File: src/rtl/pipeline_hazard_ctrl_pkg.sv
// Shared pipeline types: per-latch control state and hazard controller FSM states.
package cpu_types_pkg;

  typedef enum logic [1:0] {
    PIPE_ENABLE = 2'd0,
    PIPE_STALL  = 2'd1,
    PIPE_NOP    = 2'd2
  } pipe_state_t;

  typedef enum logic [1:0] {
    CTRL_RUN   = 2'd0,
    CTRL_DRAIN = 2'd1,
    CTRL_HALT  = 2'd2
  } hzctrl_state_t;

  // Load in EX feeding a DEC source; $0 is hardwired and never a real dependency.
  function automatic logic load_use(input logic       dren_ex,
                                    input logic [4:0] rt_ex,
                                    input logic [4:0] rs_dec,
                                    input logic [4:0] rt_dec);
    return dren_ex && (rt_ex != 5'd0) && ((rt_ex == rs_dec) || (rt_ex == rt_dec));
  endfunction

endpackage

File: src/rtl/pipeline_hazard_ctrl_if.sv
// Datapath <-> hazard controller signal bundle; slave is the controller side.
interface pipeline_hazard_ctrl_if
  import cpu_types_pkg::*;
#(
  parameter int CNT_W = 32
);
  logic             ihit;
  logic             dhit;
  logic             dREN_mem;
  logic             dWEN_mem;
  logic             dREN_ex;
  logic [4:0]       rt_ex;
  logic [4:0]       rs_dec;
  logic [4:0]       rt_dec;
  logic             flush_ex;
  logic             halt_dec;
  logic             halt_wb;
  logic             pc_en;
  pipe_state_t      fd_state;
  pipe_state_t      de_state;
  pipe_state_t      em_state;
  pipe_state_t      mw_state;
  logic             halted;
  logic [CNT_W-1:0] stall_cnt;
  logic [CNT_W-1:0] flush_cnt;

  modport master (
    output ihit, dhit, dREN_mem, dWEN_mem, dREN_ex, rt_ex, rs_dec, rt_dec,
           flush_ex, halt_dec, halt_wb,
    input  pc_en, fd_state, de_state, em_state, mw_state, halted, stall_cnt, flush_cnt
  );

  modport slave (
    input  ihit, dhit, dREN_mem, dWEN_mem, dREN_ex, rt_ex, rs_dec, rt_dec,
           flush_ex, halt_dec, halt_wb,
    output pc_en, fd_state, de_state, em_state, mw_state, halted, stall_cnt, flush_cnt
  );
endinterface

File: src/rtl/pipeline_hazard_ctrl_sat_counter.sv
// Event counter that sticks at all-ones instead of wrapping.
module sat_counter #(
  parameter int CNT_W = 32
) (
  input  logic             CLK,
  input  logic             nRST,
  input  logic             inc,
  output logic [CNT_W-1:0] count
);

  always_ff @(posedge CLK or negedge nRST) begin
    if (!nRST) begin
      count <= '0;
    end else if (inc && (count != '1)) begin
      count <= count + 1'b1;
    end
  end

endmodule

File: src/rtl/pipeline_hazard_ctrl.sv
// Pipeline hazard controller: per-latch enable/stall/nop, PC enable, halt drain, perf counters.
//  state      | meaning
//  CTRL_RUN   | normal issue
//  CTRL_DRAIN | halt accepted in DEC, no further fetch, waiting for it to reach WB
//  CTRL_HALT  | halt retired, pipeline frozen until reset
module pipeline_hazard_ctrl
  import cpu_types_pkg::*;
#(
  parameter int CNT_W = 32
) (
  input  logic                   CLK,
  input  logic                   nRST,
  pipeline_hazard_ctrl_if.slave  bus
);

  hzctrl_state_t    state, state_next;
  logic             halted;
  logic             dwait;
  logic             lduse;
  logic             flush_take;
  logic             stall_inc;
  logic             pc_en;
  pipe_state_t      fd, de, em, mw;
  logic [CNT_W-1:0] stall_cnt;
  logic [CNT_W-1:0] flush_cnt;

  assign dwait = (bus.dREN_mem || bus.dWEN_mem) && !bus.dhit;
  assign lduse = load_use(bus.dREN_ex, bus.rt_ex, bus.rs_dec, bus.rt_dec);

  always_ff @(posedge CLK or negedge nRST) begin
    if (!nRST) begin
      state  <= CTRL_RUN;
      halted <= 1'b0;
    end else begin
      state  <= state_next;
      if (state_next == CTRL_HALT) halted <= 1'b1;
    end
  end

  always_comb begin
    pc_en      = 1'b1;
    fd         = PIPE_ENABLE;
    de         = PIPE_ENABLE;
    em         = PIPE_ENABLE;
    mw         = PIPE_ENABLE;
    flush_take = 1'b0;
    state_next = state;

    if (!nRST) begin
      pc_en = 1'b0;
      fd    = PIPE_NOP;
      de    = PIPE_NOP;
      em    = PIPE_NOP;
      mw    = PIPE_NOP;
    end else if (state == CTRL_HALT) begin
      pc_en = 1'b0;
      fd    = PIPE_STALL;
      de    = PIPE_STALL;
      em    = PIPE_STALL;
      mw    = PIPE_STALL;
    end else if (dwait) begin
      // MEM/WB gets a bubble so the stalled access does not write back twice.
      pc_en = 1'b0;
      fd    = PIPE_STALL;
      de    = PIPE_STALL;
      em    = PIPE_STALL;
      mw    = PIPE_NOP;
    end else if (bus.flush_ex) begin
      flush_take = 1'b1;
      fd         = PIPE_NOP;
      de         = PIPE_NOP;
    end else if (lduse) begin
      pc_en = 1'b0;
      fd    = PIPE_STALL;
      de    = PIPE_NOP;
    end else if (!bus.ihit) begin
      pc_en = 1'b0;
      fd    = PIPE_NOP;
    end else if (state == CTRL_DRAIN) begin
      pc_en = 1'b0;
      fd    = PIPE_NOP;
    end

    case (state)
      CTRL_RUN:   if (bus.halt_dec && (de == PIPE_ENABLE)) state_next = CTRL_DRAIN;
      CTRL_DRAIN: if (bus.flush_ex)     state_next = CTRL_RUN;
                  else if (bus.halt_wb) state_next = CTRL_HALT;
      CTRL_HALT:  state_next = CTRL_HALT;
      default:    state_next = CTRL_RUN;
    endcase
  end

  assign stall_inc = !pc_en && (state != CTRL_HALT);

  sat_counter #(.CNT_W(CNT_W)) u_stall_cnt (
    .CLK   (CLK),
    .nRST  (nRST),
    .inc   (stall_inc),
    .count (stall_cnt)
  );

  sat_counter #(.CNT_W(CNT_W)) u_flush_cnt (
    .CLK   (CLK),
    .nRST  (nRST),
    .inc   (flush_take),
    .count (flush_cnt)
  );

  assign bus.pc_en     = pc_en;
  assign bus.fd_state  = fd;
  assign bus.de_state  = de;
  assign bus.em_state  = em;
  assign bus.mw_state  = mw;
  assign bus.halted    = halted;
  assign bus.stall_cnt = stall_cnt;
  assign bus.flush_cnt = flush_cnt;

endmodule

File: src/flat_wrapper.sv
// flat-port wrapper written by rule: the top's interface ports become plain ports
module pipeline_hazard_ctrl_flat import cpu_types_pkg::*;
#(
  parameter int CNT_W = 32
)
  (CLK, nRST, bus_ihit, bus_dhit, bus_dREN_mem, bus_dWEN_mem, bus_dREN_ex, bus_rt_ex, bus_rs_dec, bus_rt_dec, bus_flush_ex, bus_halt_dec, bus_halt_wb, bus_pc_en, bus_fd_state, bus_de_state, bus_em_state, bus_mw_state, bus_halted, bus_stall_cnt, bus_flush_cnt);
  pipeline_hazard_ctrl_if #(.CNT_W(CNT_W)) bus_i ();
  input  logic CLK;
  input  logic nRST;
  input wire logic [$bits(bus_i.ihit)-1:0] bus_ihit;
  input wire logic [$bits(bus_i.dhit)-1:0] bus_dhit;
  input wire logic [$bits(bus_i.dREN_mem)-1:0] bus_dREN_mem;
  input wire logic [$bits(bus_i.dWEN_mem)-1:0] bus_dWEN_mem;
  input wire logic [$bits(bus_i.dREN_ex)-1:0] bus_dREN_ex;
  input wire logic [$bits(bus_i.rt_ex)-1:0] bus_rt_ex;
  input wire logic [$bits(bus_i.rs_dec)-1:0] bus_rs_dec;
  input wire logic [$bits(bus_i.rt_dec)-1:0] bus_rt_dec;
  input wire logic [$bits(bus_i.flush_ex)-1:0] bus_flush_ex;
  input wire logic [$bits(bus_i.halt_dec)-1:0] bus_halt_dec;
  input wire logic [$bits(bus_i.halt_wb)-1:0] bus_halt_wb;
  output wire logic [$bits(bus_i.pc_en)-1:0] bus_pc_en;
  output wire logic [$bits(bus_i.fd_state)-1:0] bus_fd_state;
  output wire logic [$bits(bus_i.de_state)-1:0] bus_de_state;
  output wire logic [$bits(bus_i.em_state)-1:0] bus_em_state;
  output wire logic [$bits(bus_i.mw_state)-1:0] bus_mw_state;
  output wire logic [$bits(bus_i.halted)-1:0] bus_halted;
  output wire logic [$bits(bus_i.stall_cnt)-1:0] bus_stall_cnt;
  output wire logic [$bits(bus_i.flush_cnt)-1:0] bus_flush_cnt;
  assign bus_i.ihit = bus_ihit;
  assign bus_i.dhit = bus_dhit;
  assign bus_i.dREN_mem = bus_dREN_mem;
  assign bus_i.dWEN_mem = bus_dWEN_mem;
  assign bus_i.dREN_ex = bus_dREN_ex;
  assign bus_i.rt_ex = bus_rt_ex;
  assign bus_i.rs_dec = bus_rs_dec;
  assign bus_i.rt_dec = bus_rt_dec;
  assign bus_i.flush_ex = bus_flush_ex;
  assign bus_i.halt_dec = bus_halt_dec;
  assign bus_i.halt_wb = bus_halt_wb;
  assign bus_pc_en = bus_i.pc_en;
  assign bus_fd_state = bus_i.fd_state;
  assign bus_de_state = bus_i.de_state;
  assign bus_em_state = bus_i.em_state;
  assign bus_mw_state = bus_i.mw_state;
  assign bus_halted = bus_i.halted;
  assign bus_stall_cnt = bus_i.stall_cnt;
  assign bus_flush_cnt = bus_i.flush_cnt;
  pipeline_hazard_ctrl #(.CNT_W(CNT_W)) u_core (.CLK(CLK), .nRST(nRST), .bus(bus_i));
endmodule
File: config.mk
export PLATFORM = asap7
export DESIGN_NAME = pipeline_hazard_ctrl_flat
export DESIGN_NICKNAME = d
export VERILOG_FILES = /design/src/rtl/pipeline_hazard_ctrl_pkg.sv /design/src/rtl/pipeline_hazard_ctrl_if.sv /design/src/rtl/pipeline_hazard_ctrl_sat_counter.sv /design/src/rtl/pipeline_hazard_ctrl.sv /design/src/flat_wrapper.sv
export SDC_FILE = /design/constraint.sdc
export NUM_CORES = 1
export LEC_CHECK = 0
export CORE_UTILIZATION = 25
export CORNER = TC
export CTS_CLUSTER_DIAMETER = 15
export DETAILED_ROUTE_END_ITERATION = 10
export DONT_BUFFER_PORTS = 1
export HOLD_SLACK_MARGIN = 6.0
export PLACE_DENSITY = 0.42
export SLEW_MARGIN = 10
export SYNTH_ARGS = -nofsm -noshare
export SYNTH_HDL_FRONTEND = slang
export SYNTH_HIERARCHICAL = 1
export SYNTH_MINIMUM_KEEP_SIZE = 0
export SYNTH_SLANG_ARGS = --single-unit
File: constraint.sdc
# times in ps, capacitances in fF
create_clock -name CLK -period 680 [get_ports CLK]
set_input_delay 136 -clock CLK [delete_from_list [all_inputs] [get_ports CLK]]
set_output_delay 136 -clock CLK [all_outputs]
set_load 1 [all_outputs]
==> results.yml, run 1 <==
worst_setup_path:
  cp-end-kind: "flip-flop"
  critPathBufInv: 2
  critPathMaxFanout: 72
  cpPeakStageDelay_ps: 60
  cp_slowest_cell: "OR3x1"
  start_kind: "input port"
  path_cells: "INVx1 -> AOI221x1 -> NAND2x1 -> AO32x1 -> INVx1 -> OR3x1 -> OR4x1 -> OR4x1 -> AOI21x1"
  crit_required_ps: 724
  crit_type: "input port to flip-flop"
  rrSetupSlack_ps: 257
  cp_top_family: "simple AND/OR/NAND/NOR gates"
  critPathArrivalTime_ps: 515
  reg2reg_to: "u_core/u_stall_cnt/count[26]"
  r2r-start: "u_core/state[1]"
  r2r_cells: 9
floorplan:
  die_w_um: 17.2
  rows: 56
  core-area_um2: 229
  ios: 99
  start_util_pct: 25.3
  die_height_um: 17.2
  die_area_um2: 297
detailed_routing:
  drt-total-wl_um: 1400
  vias_per_cell: 6.84
  first_iter_violations: 74
  vias: 4014
  drc: 0
  routedWlPerCell_um: 2.39
  first_pass_iters: 4
  antenna_left: 0
yosys:
  syn_inst: 410
  synth_seq_cells: 67
  synth_warnings: 35
  synth.avg_cell_area_um2: 0.142
  yosysSeqAreaShare_pct: 43.7
  syn_area_um2: 58.1
  synth_area_leaders: "DFFASRHQNx1 44%, OR4x1 8.4%, XNOR2x2 7.7%, INVx1 5.6%, OR5x1 4.6%"
  synth_cell_type_count: 30
  yosys.area.top_type_share_pct: 43.7
  synth_top_cell_by_area: "DFFASRHQNx1"
layout:
  fin_util_pct: 28.2
  finish.net_count: 495
  final_cell_mix: "74 x INVx1, 67 x DFFASRHQNx1, 67 x TIEHIx1, 48 x OR4x1"
  n_antenna_cell: 0
  drive_above_1_share_pct: 19.2
  area_growth_pct: 11.4
  final_common_cell: "INVx1"
placed_design:
  globalplace.congestion: 0.556
  hpwl_um: 1050
  port_buffers: 0
sta:
  worstMarginPinSlew_ps: 186
  hold_viol_final: 0
  fin_tns_setup_ps: 0
  slew_headroom_pct: 42.0
  fin_crit_sh_pct: 69.3
  fmax_mhz: 2120
  setup_viol: 0
  slew_viol_final: 0
  fin_crit_ps: 471
  rsz0062_at_grt: "no"
  finClkSkew_ps: 4.32
min_path:
  hold_class: "input port to asynchronous set/reset pin"
clock_tree:
  insertion_delay_ps: 63
  clock-sinks: 67
  htreeDepth: 3
  cts_tree: "done"
  post_cts_resized: 0
  cts_root_buf: "BUFx4"
  postCtsHoldBufs: 0
  cts.clk_slew.worst_paths_ps: 22
  cts_buffers: 9
  cts_buffer_depth: 2
  postCtsSetupBuffers: 0
pwr:
  p_leak_uw: 0.0429
  ir_worst_vdd_mv: 1.27
  power_per_cell_area_nw_per_um2: 4560
global_route:
  grt_pass1_wl_um: 2110
  use_m3_pct: 11.4
  grt_pass1_vias: 3846
  busiest_layer: "M2"
  use_m2_pct: 11.8
  grt_use_total_pct: 5.67
  grt_util_m4_pct: 2.76
  grt_max_degree: 73
  gr-total-overflow: 0
outcome:
  status: "finished clean"
job:
  maxCapViolCount: 0
-- cells by family after synthesis --
kind of cell    share of synthesized area (%)
simple gates                             27.3
buf+inv                                  7.55
flops                                    43.7
compound gates                           10.2
xor+xnor                                 11.1
other cells                             0.226
-- registers in the layout, summed over array words and instances, names as in the netlist --
register                  flops
u_core/u_stall_cnt/count     32
u_core/u_flush_cnt/count     32
u_core/bus.halted             1
u_core/state                  2
-- metrics by stage --
stage	hold WS [ps]	cells	worst slack (ps)	instance area (um2)	power, uW
finish	51.6	587	209	64.7	295
global route	47.0	587	191	64.7	309
CTS	47.2	587	242	64.7	299
detailed placement	63.5	571	168	63.0	215
global placement	63.2	571	174	63.0	215
floorplan	59.5	474	213	60.9	206
-- synthesized netlist by cell type (all sizes together) --
cell and count:
TIEHI 3, OR5 23, DFFASRHQN 67, AOI22 4, AO32 2, NOR2 23
AND4 2, OR3 28, NAND2 5, AOI21 15, AO21 10, AOI221 2
AND3 5, BUF 15, AOI211 1, OR4 48, OA21 12, AO31 1
OAI21 1, XOR2 10, OR2 12, NOR3 4, AND2 9, OA22 2
XNOR2 30, INV 74, AND5 2
-- power by group --
group          switching [uW]  leakage [uW]  internal, uW  total [uW]
combinational            37.0        0.0292          34.7        71.7
sequential               23.8        0.0117           116         140
clock                    44.0       0.00204          39.6        83.6
total                     105        0.0429           190         295
-- area by class of cell --
class	instances	area (um2)
tie	67	2.93
multi-input combinational	251	28.2
clock buffer	13	1.44
sequential	67	25.4
tap	112	3.27
clock inverter	3	0.248
inverter	74	3.24
fill	1078	165
-- worst max path at each step --
stage | from | end | slack [ps] | cells after the start
floorplan | bus_rs_dec[2] | u_core/u_stall_cnt/count[26] | 213 | 10
detailed placement | nRST | u_core/u_stall_cnt/count[26] | 168 | 9
CTS | nRST | u_core/u_stall_cnt/count[26] | 242 | 9
global route | nRST | u_core/u_stall_cnt/count[26] | 191 | 9
finish | nRST | u_core/u_stall_cnt/count[26] | 209 | 9
global placement | nRST | u_core/u_stall_cnt/count[26] | 174 | 9
-- routing by layer --
layer / wire (um) / vias to the layer above
M1: - / 1468
M2: 527 / 2247
M3: 689 / 231
M4: 124 / 68
M5: 59 / 0
M6: 0 / 0
M7: 0 / -
No activity file was read; power rests on OpenSTA's default activity.
==> inputs of run 2 (changes only) <==
- PLACE_DENSITY: 0.42 -> 0.43
- clock period: 680 -> 410 ps (I/O delays scaled with it)
==> run 2 against run 1 <==
Compared with the run above: clock skew rose by 1.5 ps; wire length rose by 3.6%; combinational power rose by 90%; highest routed layer unchanged; core utilization rose by 0.86 points.
==> results.yml, run 2 (synthesis gave the netlist of run 1 again) <==
sta:
  fin_tns_setup_ps: 0
  fin_crit_sh_pct: 94.2
  setup_viol: 0
  slew_headroom_pct: 63.6
  worstMarginPinSlew_ps: 117
  finClkSkew_ps: 5.85
  slew_viol_final: 0
  fmax_mhz: 2590
  fin_ws_ps: 23.8
  rsz0062_at_grt: "no"
  whs_ps: 20.8
  fin_crit_ps: 386
  hold_viol_final: 0
placed_design:
  hpwl_um: 1110
  dp_slack_ps: 7.57
  dp.cells: 589
  port_buffers: 0
  globalplace.congestion: 0.566
detailed_routing:
  drc: 0
  first_iter_violations: 104
  vias: 4180
  first_pass_iters: 2
  drt-total-wl_um: 1450
  routedWlPerCell_um: 2.40
  vias_per_cell: 6.90
  antenna_left: 0
clock_tree:
  cts_buffer_depth: 2
  cts.clk_slew.worst_paths_ps: 25
  insertion_delay_ps: 65
  cts_tree: "done"
  htreeDepth: 3
  clock-sinks: 67
  cts_buffers: 9
  cts_root_buf: "BUFx4"
worst_setup_path:
  path_cells: "INVx1 -> AOI221x1 -> NAND2x1 -> AO32x1 -> INVx2 -> OR2x2 -> OR2x2 -> OR5x1 -> XNOR2x2"
  r2r-start: "u_core/state[1]"
  critPathBufInv: 2
  cpPeakStageDelay_ps: 66
  cp_top_family: "simple AND/OR/NAND/NOR gates"
  rrSetupSlack_ps: 24
  cp_slowest_cell: "DFFASRHQNx1"
  critPathMaxFanout: 7
  start_kind: "flip-flop"
  worstSetupStartpoint: "u_core/state[1]"
  reg2reg_to: "u_core/u_stall_cnt/count[29]"
  cp-end-kind: "flip-flop"
  critPathArrivalTime_ps: 433
  cpMostUsedCell: "OR2x2"
  crit_type: "flip-flop to flip-flop"
  r2r_cells: 9
  crit_required_ps: 456
outcome:
  status: "finished clean"
global_route:
  grt_max_degree: 68
  gr-total-overflow: 0
  grt_pass1_wl_um: 2230
  grt_pass1_vias: 3912
  grt_use_total_pct: 5.92
floorplan:
  ios: 99
  core-area_um2: 229
  die_height_um: 17.2
  start_util_pct: 25.3
  die_w_um: 17.2
  die_area_um2: 297
  rows: 56
layout:
  finish.net_count: 514
  stdcell_count: 606
  final_common_cell: "INVx1"
  final_cell_mix: "73 x INVx1, 67 x DFFASRHQNx1, 67 x TIEHIx1, 48 x OR4x1"
  drive_above_1_share_pct: 22.5
  nFillCells: 1073
  reg.largest.list: "u_core/u_flush_cnt/count (32), u_core/u_stall_cnt/count (32), u_core/state (2)"
  area_growth_pct: 14.8
  n_antenna_cell: 0
  multiInputGateArea_um2: 28.2
  regArea_um2: 25.4
min_path:
  hp-start: "bus_halt_wb"
  hold_depth: 1
  min_to: "u_core/state[1]"
  hold_class: "input port to flip-flop"
pwr:
  p_leak_uw: 0.0470
  ir_worst_vdd_mv: 1.59
  power_per_cell_area_nw_per_um2: 7540
job:
  maxCapViolCount: 0
==> run 2: per-stage QoR <==
step	power, uW	area, um2	util (%)
6_report	503	66.7	29.1
2_1_floorplan	341	60.9	-
5_1_grt	526	66.7	29.1
4_1_cts	510	66.7	29.1
3_3_place_gp	363	64.8	28.2
3_5_place_dp	364	64.8	28.2
==> run 2: worst max path at each step <==
| stage | end | depth (start not counted) |
|---|---|---|
| detailed placement | u_core/u_stall_cnt/count[26] | 9 |
| global route | u_core/u_stall_cnt/count[15] | 10 |
| finish | u_core/u_stall_cnt/count[29] | 9 |
| global placement | u_core/u_stall_cnt/count[29] | 9 |
| CTS | u_core/u_stall_cnt/count[29] | 9 |
| floorplan | u_core/u_stall_cnt/count[26] | 10 |
==> run 2: layer usage <==
metal | vias to the layer above | track usage (%) | routed length [um]
M1 | 1507 | - | -
M2 | 2383 | 13.0 | 578
M3 | 235 | 11.7 | 699
M4 | 55 | 2.81 | 128
M5 | 0 | 1.50 | 45
M6 | 0 | 0 | 0
M7 | - | 0 | 0
==> run 2: final cells by class <==
cell class                 instances  share of cell area, %
multi-input combinational        251                   42.3
tie                               67                   4.40
timing repair buffer              19                   2.89
inverter                          74                   4.88
clock inverter                     5                  0.634
tap                              112                   4.90
clock buffer                      11                   1.95
sequential                        67                   38.1
==> run 2: power breakdown <==
group	switching, uW	internal [uW]	leakage (uW)
combinational	71.7	64.1	0.0332
clock	78.6	63.7	0.00211
sequential	32.7	192	0.0117
total	183	320	0.0470
==> run 2: repair_timing <==
| item | in CTS | in global routing |
|---|---|---|
| hold buffers | 1 | 0 |
| hold endpoints to repair | 67 | 0 |
| setup buffers | 0 | 0 |
==> inputs of run 3 (changes only) <==
- PLACE_DENSITY: 0.43 -> 0.42
- clock period: 410 -> 420 ps (I/O delays scaled with it)
==> run 3 against run 2 <==
Compared with the run above: design area decreased by 0.79%; setup slack improved by 11 ps; non-clock buffer count decreased by 6; register-to-register slack improved by 11 ps; core utilization decreased by 0.23 points; die area unchanged; wire length decreased by 0.62%; combinational power about the same; sequential share of layout area increased by 0.30 points; cell count decreased by 1.2%; via count decreased by 0.45%; global-route usage decreased by 0.12 points; critical path type unchanged.
==> results.yml, run 3 (synthesis gave the netlist of run 1 again) <==
detailed_routing:
  first_pass_iters: 2
  first_iter_violations: 89
  vias: 4161
  wl_m2_um: 556
  topRoutingLayerUsed: "M5"
  routedWlPerCell_um: 2.41
  wl_m3_um: 705
  drc: 0
  wl_m4_um: 117
  vias_per_cell: 6.95
  drt-total-wl_um: 1440
  antenna_left: 0
pwr:
  p_leak_uw: 0.0457
  power_per_cell_area_nw_per_um2: 7570
  ir_worst_vdd_mv: 1.58
job:
  maxCapViolCount: 0
worst_setup_path:
  reg2reg_to: "u_core/u_stall_cnt/count[29]"
  cp-end-kind: "flip-flop"
  start_kind: "flip-flop"
  r2r_cells: 9
  path_cells: "INVx1 -> AOI221x1 -> NAND2x1 -> AO32x1 -> INVx1 -> OR2x2 -> OR2x2 -> OR5x1 -> XNOR2x2"
  cpPeakStageDelay_ps: 63
  critPathMaxFanout: 7
  rrSetupSlack_ps: 35
  crit_required_ps: 466
  r2r-start: "u_core/state[1]"
  crit_type: "flip-flop to flip-flop"
  worstSetupStartpoint: "u_core/state[1]"
  critPathArrivalTime_ps: 431
  cp_slowest_cell: "DFFASRHQNx1"
sta:
  fin_tns_setup_ps: 0
  fin_crit_ps: 385
  fmax_mhz: 2600
  slew_headroom_pct: 63.9
  fin_crit_sh_pct: 91.7
  setup_viol: 0
  slew_viol_final: 0
  hold_viol_final: 0
  finClkSkew_ps: 4.66
  rsz0062_at_grt: "no"
  worstMarginPinSlew_ps: 115
layout:
  drive_above_1_share_pct: 21.1
  reg.largest.list: "u_core/u_flush_cnt/count (32), u_core/u_stall_cnt/count (32), u_core/state (2)"
  fin_util_pct: 28.8
  area_growth_pct: 13.9
  final_cell_mix: "74 x INVx1, 67 x DFFASRHQNx1, 67 x TIEHIx1, 48 x OR4x1"
  finish.net_count: 508
  n_antenna_cell: 0
  final_common_cell: "INVx1"
min_path:
  hold_class: "input port to flip-flop"
  hp-start: "bus_halt_wb"
  hold_depth: 1
  min_to: "u_core/state[1]"
floorplan:
  die_area_um2: 297
  core-area_um2: 229
  die_w_um: 17.2
  ios: 99
  die_height_um: 17.2
  start_util_pct: 25.3
  rows: 56
clock_tree:
  cts_buffers: 9
  cts.clk_slew.worst_paths_ps: 22
  htreeDepth: 3
  insertion_delay_ps: 64
  cts_buffer_depth: 2
  postCtsSetupBuffers: 0
  clock-sinks: 67
  postCtsHoldBufs: 1
  cts_tree: "done"
  cts_root_buf: "BUFx4"
outcome:
  status: "finished clean"
global_route:
  grt_pass1_wl_um: 2180
  grt_max_degree: 68
  gr-total-overflow: 0
  grt_pass1_vias: 3886
  grt_use_total_pct: 5.80
placed_design:
  hpwl_um: 1100
  globalplace.congestion: 0.560
  port_buffers: 0
[run 3: changes by cell type in the layout (fill, tap and decap cells not counted), moves of 2 or more]
cell	previous run	this run
BUFx3	15	11
INVx3	3	0
BUFx10	1	3
BUFx2	0	2
BUFx6f	3	1
INVx5	2	0
[run 3: worst max-delay path, delay by kind of cell (launching register included)]
kind	cells	cell delay, ps
buf+inv	2	49
simple gates	4	142
flops	1	63
compound gates	2	80
xor+xnor	1	31
[run 3: how the worst max path moves through the flow]
stage / to / slack, ps / depth (start not counted)
2_1_floorplan: u_core/u_stall_cnt/count[26] / 5 / 10
3_3_place_gp: u_core/u_stall_cnt/count[26] / 17 / 9
3_5_place_dp: u_core/u_stall_cnt/count[26] / 9 / 9
4_1_cts: u_core/u_stall_cnt/count[29] / 34 / 9
5_1_grt: u_core/u_stall_cnt/count[25] / 17 / 10
6_report: u_core/u_stall_cnt/count[29] / 35 / 9
[run 3: report_power, final]
group	switching, uW	internal (uW)
sequential	32.0	188
clock	66.2	80.7
combinational	71.9	62.4
total	170	331
[run 3: final cells by class]
type / count / area [um2]
fill: 1127 / 163
timing repair buffer: 13 / 1.28
tap: 112 / 3.27
inverter: 74 / 3.24
multi-input combinational: 251 / 28.2
sequential: 67 / 25.4
clock buffer: 15 / 1.85
tie: 67 / 2.93
[run 3: metrics by stage]
stage	setup WS (ps)	instances	total power (uW)	cell area, um2	hold WS (ps)
final	34.9	599	501	66.1	25.7
after global routing	17.3	599	521	66.1	20.4
after CTS	34.2	599	507	66.1	23.2
after detailed placement	8.74	583	356	64.1	62.9
after global placement	17.0	583	356	64.1	64.1
after floorplan	5.39	474	333	60.9	59.5
[run 3: layer usage]
layer	track usage, %	up-vias
M6	0	0
M2	12.2	2384
M3	11.5	217
M5	1.99	0
M1	-	1494
M4	2.77	66
M7	0	-
